**src/rtl/coin_input_conditioner.sv**
```systemverilog
// rtl/coin_input_conditioner.sv - synchronize, debounce and serialize coin/cancel events into one-cycle codes
module coin_input_conditioner #(
    parameter int DEBOUNCE_CYCLES = 4,
    parameter int GAP_CYCLES      = 2
) (
    input  logic       clk,
    input  logic       arst,
    input  logic       coin5_raw,
    input  logic       coin10_raw,
    input  logic       cancel_raw,
    output logic [2:0] code,
    output logic       code_valid,
    output logic       overrun
);

    localparam int CW = $clog2(DEBOUNCE_CYCLES + 1);
    localparam logic [CW-1:0] CNT_LAST = CW'(DEBOUNCE_CYCLES - 1);
    localparam logic [3:0]    GAP_LOAD = 4'(GAP_CYCLES);

    localparam logic [2:0] CODE_IDLE   = 3'b000;
    localparam logic [2:0] CODE_COIN5  = 3'b001;
    localparam logic [2:0] CODE_COIN10 = 3'b010;
    localparam logic [2:0] CODE_CANCEL = 3'b101;

    // Channel index: 0 = coin5, 1 = coin10, 2 = cancel (also the priority order, high index wins).
    logic [2:0]    raw;
    logic [2:0]    s1;
    logic [2:0]    s2;
    logic [2:0]    stb;
    logic [2:0]    pend;
    logic [CW-1:0] cnt [3];
    logic [2:0]    mismatch;
    logic [2:0]    settle;
    logic [2:0]    event_hit;
    logic [2:0]    clear;
    logic [2:0]    next_code;
    logic          emit;
    logic [3:0]    gap_cnt;

    assign raw = {cancel_raw, coin10_raw, coin5_raw};

    // Debounce decisions per channel. The sample counted on an edge is the value being
    // clocked out of the first synchronizer stage, so a change is counted on the edge it
    // enters s2 and a level is accepted after DEBOUNCE_CYCLES consecutive differing samples.
    always_comb begin
        mismatch  = '0;
        settle    = '0;
        event_hit = '0;
        for (int i = 0; i < 3; i++) begin
            mismatch[i]  = (s1[i] != stb[i]);
            settle[i]    = mismatch[i] && (cnt[i] == CNT_LAST);
            event_hit[i] = settle[i] && s1[i];
        end
    end

    // Priority select of the pending event to emit: cancel, then coin10, then coin5.
    always_comb begin
        emit      = (gap_cnt == 4'd0) && (code == CODE_IDLE) && (pend != 3'b000);
        clear     = 3'b000;
        next_code = CODE_IDLE;
        if (emit) begin
            if (pend[2]) begin
                clear     = 3'b100;
                next_code = CODE_CANCEL;
            end else if (pend[1]) begin
                clear     = 3'b010;
                next_code = CODE_COIN10;
            end else begin
                clear     = 3'b001;
                next_code = CODE_COIN5;
            end
        end
    end

    // Synchronizers, stable levels, debounce counters, pending bits and the sticky overrun flag.
    always_ff @(posedge clk or posedge arst) begin
        if (arst) begin
            s1      <= '0;
            s2      <= '0;
            stb     <= '0;
            pend    <= '0;
            overrun <= 1'b0;
            for (int i = 0; i < 3; i++) begin
                cnt[i] <= '0;
            end
        end else begin
            s1 <= raw;
            s2 <= s1;
            for (int i = 0; i < 3; i++) begin
                if (settle[i]) begin
                    stb[i] <= s1[i];
                    cnt[i] <= '0;
                end else if (mismatch[i]) begin
                    cnt[i] <= cnt[i] + CW'(1);
                end else begin
                    cnt[i] <= '0;
                end
                // A new event beats a same-edge clear; only a genuinely held pend loses it.
                if (event_hit[i]) begin
                    pend[i] <= 1'b1;
                    if (pend[i] && !clear[i]) begin
                        overrun <= 1'b1;
                    end
                end else if (clear[i]) begin
                    pend[i] <= 1'b0;
                end
            end
        end
    end

    // Output code register and inter-code gap counter.
    always_ff @(posedge clk or posedge arst) begin
        if (arst) begin
            code       <= CODE_IDLE;
            code_valid <= 1'b0;
            gap_cnt    <= 4'd0;
        end else begin
            code       <= next_code;
            code_valid <= emit;
            if (emit) begin
                gap_cnt <= GAP_LOAD;
            end else if (gap_cnt != 4'd0) begin
                gap_cnt <= gap_cnt - 4'd1;
            end
        end
    end

endmodule

```
**config.mk**
```make
export PLATFORM = ihp-sg13g2
export DESIGN_NAME = coin_input_conditioner
export DESIGN_NICKNAME = d
export VERILOG_FILES = /design/src/rtl/coin_input_conditioner.sv
export SDC_FILE = /design/constraint.sdc
export NUM_CORES = 1
export LEC_CHECK = 0
export BUFFER_PORTS_ARGS = -buffer_cell sg13g2_buf_2
export CORE_UTILIZATION = 35
export CTS_CLUSTER_SIZE = 5
export DETAILED_ROUTE_END_ITERATION = 8
export GPL_TIMING_DRIVEN = 0
export PLACE_DENSITY_LB_ADDON = 0.1
export SETUP_SLACK_MARGIN = 0.15
export SLEW_MARGIN = 40
export SYNTH_ARGS = -nofsm -noshare
export SYNTH_HDL_FRONTEND = slang
export SYNTH_SLANG_ARGS = --single-unit
```
**constraint.sdc**
```tcl
create_clock -name clk -period 2 [get_ports clk]
set_clock_uncertainty 0.2 [all_clocks]
set_input_delay 0.2 -clock clk [delete_from_list [all_inputs] [get_ports clk]]
set_output_delay 0.2 -clock clk [all_outputs]
set_load 0.1 [all_outputs]
```
Word-level counts from Yosys, hierarchy flattened --
Cells that the tools add are included.
Cells by class: add/sub/neg operators 4, eq/ne operators 6, mux-type cells 25, reduce and logical (&&, ||, !) cells 22
Operator list (count):
- $mux W3 | 10
- $mux W1 | 12
- $logic_and A1 B1 Y1 | 11
- $add A3 B1 Y3 const B | 3
- $eq A3 B2 Y1 const B | 3
- $mux W4 | 2
- $reduce_bool A2 Y1 | 4
- $logic_not A4 Y1 | 1
- $reduce_bool A4 Y1 | 1
- $sub A4 B1 Y4 const B | 1
- $logic_not A1 Y1 | 3
- $logic_not A3 Y1 | 1
- $ne A1 B1 Y1 | 3
- $reduce_bool A3 Y1 | 1
- $mux W2 | 1
Word-level totals: bits in registers 27, output and inout bits 5, logic and storage cells 71

Depth between registers and ports, before layout --
Gate-level depths: netlist (run 1).
depth in word-level cells 12, mapped depth 5, gate-level depth less buffers 4

Worst setup path before layout (run 1) --
No wires, ideal clock.
path type reg2reg, start point register code[2], end point register pend[0], setup time 119 ps, arrival 997 ps, required time 1681 ps, setup slack 684 ps, stages on the path, launching flop included 6, buffers on the path 1, clock period less this slack 1316 ps, cells stage by stage dfrbpq_1 nor3_1 nand3_1 buf_4 nand3b_1 a21o_1
On the way: cells in the longest elaborated chain, start to end 5
Ends and longest elaborated chain:
- from (decl) | line 11 | output logic [2:0] code,
- from (signal assigned) | line 118 | code <= next_code;
- $logic_not A3 Y1 | line 58 | emit = (gap_cnt == 4'd0) && (code == CODE_IDLE) && (pend != 3'b000);
- $logic_and A1 B1 Y1 (2 in a row) | line 58
- $mux W3 | line 61 | if (emit) begin
- $reduce_bool A2 Y1 (no source line)
- to (signal assigned) | line 81 | pend <= '0;
- to (signal, indexed assignment) | line 100 | pend[i] <= 1'b1;
- to (signal, indexed assignment) | line 105 | pend[i] <= 1'b0;
- to (decl) | line 30 | logic [2:0] pend;
No other way between the ends. A chain may end at the register's enable or synchronous reset.

Worst setup path after layout (run 1) --
start point register gap_cnt[0], end point register pend[0]
On the way: cells in the longest elaborated chain, start to end 5
Ends and longest elaborated chain:
- from (decl) | line 38 | logic [3:0] gap_cnt;
- from (signal assigned) | line 123 | gap_cnt <= gap_cnt - 4'd1;
- $logic_not A4 Y1 | line 58
- $logic_and A1 B1 Y1 (2 in a row) | line 58
- $mux W3 | line 61
- $reduce_bool A2 Y1 (no source line)
No other way between the ends.

==> results of run 1 <==
[final timing paths]
path | startpoint | endpoint | slack, ns | cells past startpoint
hold / removal | cnt[0]$_DFF_PP0_ | cnt[0]$_DFF_PP0_ | 0.08 | 1
setup / recovery | gap_cnt[0]$_DFFE_PP0P_ | pend[0]$_DFFE_PP0P_ | 0.69 | 6
min in group asynchronous | arst | cnt[7]$_DFF_PP0_ | 0.29 | 4
setup reg to reg | gap_cnt[0]$_DFFE_PP0P_ | pend[0]$_DFFE_PP0P_ | 0.69 | 6
max in group asynchronous | arst | cnt[0]$_DFF_PP0_ | 1.21 | 4
hold reg to reg | cnt[0]$_DFF_PP0_ | cnt[0]$_DFF_PP0_ | 0.08 | 1
[cells by family after synthesis]
kind of cell	count (synthesis)
flip-flops	27
AND/OR/NAND/NOR	38
buffers and inverters	6
AO/OA/AOI/OAI	9
multiplexers	4
XOR/XNOR	7
[synthesized netlist by cell type (2+ instances only)]
library cell,instances,area share
mux2_1,4,0.037
inv_1,5,0.014
nor2b_1,2,0.0092
o21ai_1,3,0.014
nor2_1,14,0.052
a21oi_1,2,0.0092
nor3_1,5,0.023
nand2_1,7,0.026
dfrbpq_1,27,0.67
a21o_1,2,0.013
xnor2_1,6,0.044
nor4_1,3,0.017
nand2b_1,2,0.0092
[per-stage QoR]
step                hold slack [ns]  std cells
floorplan                    0.0322         91
global placement             0.0663        100
detailed placement           0.0696        106
CTS                          0.0845        115
global route                 0.0949        115
finish                       0.0825        115
[state kept, by name, indices dropped and copies added (netlist names)]
signal and flops:
cnt 9, code 3, code_valid 1, gap_cnt 4, overrun 1, pend 3
s1 3, stb 3
[final cells by class]
type / instances / area, um2 / share of cell area
Sequential cell: 27 / 1320 / 0.596
Multi-Input combinational cell: 58 / 602 / 0.271
Timing Repair Buffer: 18 / 174 / 0.0785
Clock buffer: 5 / 72.6 / 0.0327
Buffer: 1 / 14.5 / 0.00654
Inverter: 5 / 27.2 / 0.0123
Clock inverter: 1 / 5.44 / 0.00245
[per-layer routing]
metal | GRT usage | routed length (um) | vias to the layer above
Metal1 | - | - | 379
Metal2 | 0.0711 | 1220 | 275
Metal5 | 0 | 0 | -
Metal4 | 0 | 15 | 0
Metal3 | 0.0556 | 1160 | 4
[power by group]
part / internal (mW) / switching (mW) / total (mW)
registers: 0.951 / 0.0785 / 1.03
logic: 0.155 / 0.229 / 0.384
clock network: 0.0938 / 0.105 / 0.199
==> results.sh, run 1 <==
export IMPL_status="finished, final reports clean"
export IMPL_drtPass1Iterations=4
export IMPL_final_util=0.415
export IMPL_clkSlewWorstSetupHoldPaths_ns=0.05
export IMPL_leakage_nw=205
export IMPL_drv_slew=0
export IMPL_netlist_area_um2=1970
export IMPL_rsz0062_at_grt="false"
export IMPL_crit_buf_inv=2
export IMPL_cts_sinks=27
export IMPL_die_area_um2=12100
export IMPL_finalCritPeriodShare=0.657
export IMPL_dp_hpwl_mm=1.76
export IMPL_path_delay_family="simple AND/OR/NAND/NOR gates"
export IMPL_syn_area_per_cell_um2=21.6
export IMPL_nets=121
export IMPL_worst_slack_ns=0.685
export IMPL_finalHoldViolations=0
export IMPL_syn_inst=91
export IMPL_htree_num_levels=2
export IMPL_cap_violations=0
export IMPL_setup_violations_final=0
export IMPL_worstSetupStartpointType="register"
export IMPL_synthDistinctLibCells=22
export IMPL_num_rows=19
export IMPL_synth_area_mux_share=0.0369
export IMPL_synth_seq_cells=27
export IMPL_crit_chain="nor4_2 -> nand3_1 -> buf_4 -> buf_1 -> nand3b_1 -> a21o_1"
export IMPL_crit_required_ns=1.88
export IMPL_clock_latency_ns=0.19
export IMPL_grt_pass1_vias=729
export IMPL_synth_warnings=1
export IMPL_min_delay_path_class="register to register"
export IMPL_slew_headroom=0.909
export IMPL_critPathCaptureType="register"
export IMPL_drv_fanout=0
export IMPL_placed_area_um2=2090
export IMPL_yosys_area_share_simple=0.169
export IMPL_synthToLayoutAreaGrowth_pct=12.8
export IMPL_synth_ff_type="dfrbpq_1"
export IMPL_hold_buffers=3
export IMPL_finalPower_mw=1.61
export IMPL_num_antenna_cells=0
export IMPL_drt_initial_drc_count=36
export IMPL_drcViolationCount=0
export IMPL_wl_per_cell_um=20.8
export IMPL_final_area_um2=2220
export IMPL_slowest_stage="dfrbpq_1"
export IMPL_placement_setup_worst_slack_ns=0.685
export IMPL_critPathArrivalTime_ns=1.20
export IMPL_io_buffers=9
export IMPL_grt_overflow=0
export IMPL_ant_nets=0
export IMPL_max_stage_delay_ns=0.22
export IMPL_fp_dieH_um=110
export IMPL_num_vias=658
export IMPL_routed_wl_mm=2.40
export IMPL_yosysSeqAreaShare=0.673
export IMPL_root_buffer="buf_4"
export IMPL_synth_compound_area_share=0.0489
export IMPL_ctsResizeCount=0
export IMPL_grt_util_all_layers=0.0313
export IMPL_synth_comb_area_leader="simple AND/OR/NAND/NOR gates"
export IMPL_gp_congestion=0.455
export IMPL_grt_first_pass_wirelength_mm=3.98
export IMPL_start_util=0.368
export IMPL_clock_fmax_ghz=0.761
export IMPL_taps=0
export IMPL_cts_tree="done"
export IMPL_grt_max_degree=9
export IMPL_layout_commonest_cell="dfrbpq_1"
export IMPL_finalSetupTns_ns=0
export IMPL_path_max_fanout=8
export IMPL_cts_setup_buffers=0
export IMPL_critical_path_class="register to register"
export IMPL_grt_antenna_before_repair=0
export IMPL_syn_nets=96
export IMPL_die_w_um=110
export IMPL_cts_buffers_inserted=5
export IMPL_period_minus_slack_ns=1.31
export IMPL_clk_path_buf_depth=2
export IMPL_coreArea_um2=5340
export IMPL_num_io_pins=10
export IMPL_layout_drive_gt1_share=0.139
export IMPL_irDropWorstVdd_uv=2160
export IMPL_nFillCells=324
export IMPL_p_per_area_nw_per_um2=727
export IMPL_final_cell_mix="27 x dfrbpq_1, 14 x nor2_1, 9 x buf_2"
export IMPL_synthXorXnorAreaFrac=0.0517
export IMPL_tightest_slew_ns=0.229
export IMPL_via_per_inst=5.72
No activity file was read; power rests on OpenSTA's default activity.
==> inputs of run 2 (changes only) <==
==> constraint.sdc (replaced) <==
create_clock -name clk -period 1.1 [get_ports clk]
set_clock_uncertainty 0.2 [all_clocks]
set_input_delay 0.11 -clock clk [delete_from_list [all_inputs] [get_ports clk]]
set_output_delay 0.11 -clock clk [all_outputs]
set_load 0.1 [all_outputs]
==> results.sh, run 2 (synthesis results as in run 1) <==
export IMPL_top_regs="cnt: 9 flops, gap_cnt: 4 flops"
export IMPL_final_cell_mix="19 x dfrbpq_1, 14 x nor2_1, 12 x buf_1"
export IMPL_setup_violations_final=5
export IMPL_rsz0062_at_grt="true"
export IMPL_sw_frac_of_total=0.264
export IMPL_io_buffers=9
export IMPL_min_delay_path_class="register to register"
export IMPL_cap_violations=0
export IMPL_gp_congestion=0.454
export IMPL_cts_tree="done"
export IMPL_finalCritPeriodShare=1.07
export IMPL_cts_buffers_inserted=5
export IMPL_nFillCells=330
export IMPL_taps=0
export IMPL_slew_headroom=0.906
export IMPL_drv_fanout=0
export IMPL_synthToLayoutAreaGrowth_pct=18.8
export IMPL_drt_initial_drc_count=20
export IMPL_status="complete, but fails checks"
export IMPL_finalHoldViolations=0
export IMPL_critPathCaptureType="register"
export IMPL_wl_per_cell_um=21.7
export IMPL_clock_latency_ns=0.20
export IMPL_crit_chain="nor4_2 -> nand3_1 -> buf_4 -> buf_8 -> nand3b_1 -> a21o_1"
export IMPL_die_w_um=110
export IMPL_clock_fmax_ghz=0.853
export IMPL_crit_required_ns=0.99
export IMPL_drtPass1Iterations=3
export IMPL_drcViolationCount=0
export IMPL_critical_path_class="register to register"
export IMPL_path_max_fanout=6
export IMPL_grt_pass1_vias=775
export IMPL_die_area_um2=12100
export IMPL_root_buffer="buf_4"
export IMPL_num_io_pins=10
export IMPL_num_rows=19
export IMPL_wirelength_metal2_mm=1.50
export IMPL_num_vias=705
export IMPL_holdWs_ns=0.0838
export IMPL_register_area_um2=1340
export IMPL_slowest_stage="dfrbpq_2"
export IMPL_multi_input_area_um2=622
export IMPL_irDropWorstVdd_uv=7060
export IMPL_layout_commonest_cell="dfrbpq_1"
export IMPL_largest_reg_flops=9
export IMPL_grt_antenna_before_repair=0
export IMPL_nets=129
export IMPL_violations="negative setup slack"
export IMPL_worst_slack_ns=-0.0727
export IMPL_critPathArrivalTime_ns=1.06
export IMPL_combPwrFrac=0.271
export IMPL_start_util=0.368
export IMPL_clkSlewWorstSetupHoldPaths_ns=0.05
export IMPL_cts_sinks=27
export IMPL_wl_metal4_um=15
export IMPL_p_per_area_nw_per_um2=1330
export IMPL_layout_drive_gt1_share=0.252
export IMPL_coreArea_um2=5340
export IMPL_power_switching_mw=0.818
export IMPL_p_int_mw=2.28
export IMPL_tightest_slew_ns=0.235
export IMPL_grt_first_pass_wirelength_mm=4.44
export IMPL_fp_dieH_um=110
export IMPL_max_stage_delay_ns=0.20
export IMPL_htree_num_levels=2
export IMPL_ant_nets=0
export IMPL_top_register="cnt"
export IMPL_period_minus_slack_ns=1.17
export IMPL_wl_metal3_mm=1.16
export IMPL_via_per_inst=5.73
export IMPL_final_util=0.437
export IMPL_dp_hpwl_mm=1.90
export IMPL_routed_wl_mm=2.67
export IMPL_clkPwrFrac=0.119
export IMPL_worstSetupStartpointType="register"
export IMPL_leakage_nw=199
export IMPL_clk_path_buf_depth=2
export IMPL_num_antenna_cells=0
export IMPL_grt_overflow=0
export IMPL_grt_util_all_layers=0.0353
export IMPL_drv_slew=0
export IMPL_power_frac_seq=0.611
export IMPL_grt_max_degree=9
==> run 2: changes by cell type in the layout (fill, tap and decap cells not counted), sizes merged <==
| cell | before | now |
|---|---|---|
| buf | 21 | 29 |
==> run 2: layer usage <==
metal	up-vias	part of all wire	global-route usage
Metal1	393	-	-
Metal2	308	0.56	0.0895
Metal3	4	0.43	0.0559
Metal4	0	0.0056	0
Metal5	-	0	0
==> run 2: worst max-delay path: cells and delay by family (launching register included) <==
kind	cells	cell delay (ns)
and+or+nand+nor	3	0.37
buffers and inverters	2	0.18
AOI/OAI and AO/OA	1	0.12
DFF	1	0.20
==> run 2: layout make-up <==
| type | instances | share of cell area |
|---|---|---|
| Inverter | 5 | 0.0124 |
| Buffer | 1 | 0.00621 |
| Sequential cell | 27 | 0.572 |
| Multi-Input combinational cell | 58 | 0.266 |
| Clock buffer | 5 | 0.0311 |
| Timing Repair Buffer | 26 | 0.109 |
| Clock inverter | 1 | 0.00233 |
==> run 2: final timing paths <==
path | depth (start not counted) | start | to | slack [ns]
hold / removal | 1 | cnt[6]$_DFF_PP0_ | cnt[6]$_DFF_PP0_ | 0.08
setup / recovery | 6 | gap_cnt[1]$_DFFE_PP0P_ | pend[0]$_DFFE_PP0P_ | -0.07
hold reg to reg | 1 | cnt[6]$_DFF_PP0_ | cnt[6]$_DFF_PP0_ | 0.08
setup reg to reg | 6 | gap_cnt[1]$_DFFE_PP0P_ | pend[0]$_DFFE_PP0P_ | -0.07
max in group asynchronous | 4 | arst | cnt[4]$_DFF_PP0_ | 0.38
min in group asynchronous | 4 | arst | s1[1]$_DFF_PP0_ | 0.20
==> run 2: power groups by stage <==
stage,registers [mW],logic [mW],clock network (mW)
6_report,1.89,0.839,0.368
5_1_grt,1.92,0.911,0.416
4_1_cts,1.88,0.817,0.379
3_5_place_dp,1.90,0.720,0
3_3_place_gp,1.89,0.696,0
2_1_floorplan,2.06,0.388,0
==> run 2: stage by stage <==
| step | instances | worst slack, ns | power, mW | instance area [um2] | setup TNS [ns] |
|---|---|---|---|---|---|
| after detailed placement | 106 | -0.234 | 2.62 | 2110 | -0.834 |
| after floorplan | 91 | -0.0424 | 2.45 | 1980 | -0.0707 |
| after global routing | 123 | -0.161 | 3.24 | 2340 | -0.776 |
| final | 123 | -0.0727 | 3.10 | 2340 | -0.196 |
| after CTS | 121 | -0.107 | 3.08 | 2310 | -0.314 |
| after global placement | 100 | -0.0599 | 2.59 | 2060 | -0.105 |
==> run 2: timing repair <==
item | in CTS | in global routing
pin swaps | 3 | 3
gates resized for setup | 8 | 5
endpoints found under the setup margin | 9 | 13
hold buffers | 3 | 0
endpoints found under the hold margin | 3 | 0
setup buffers | 6 | 2
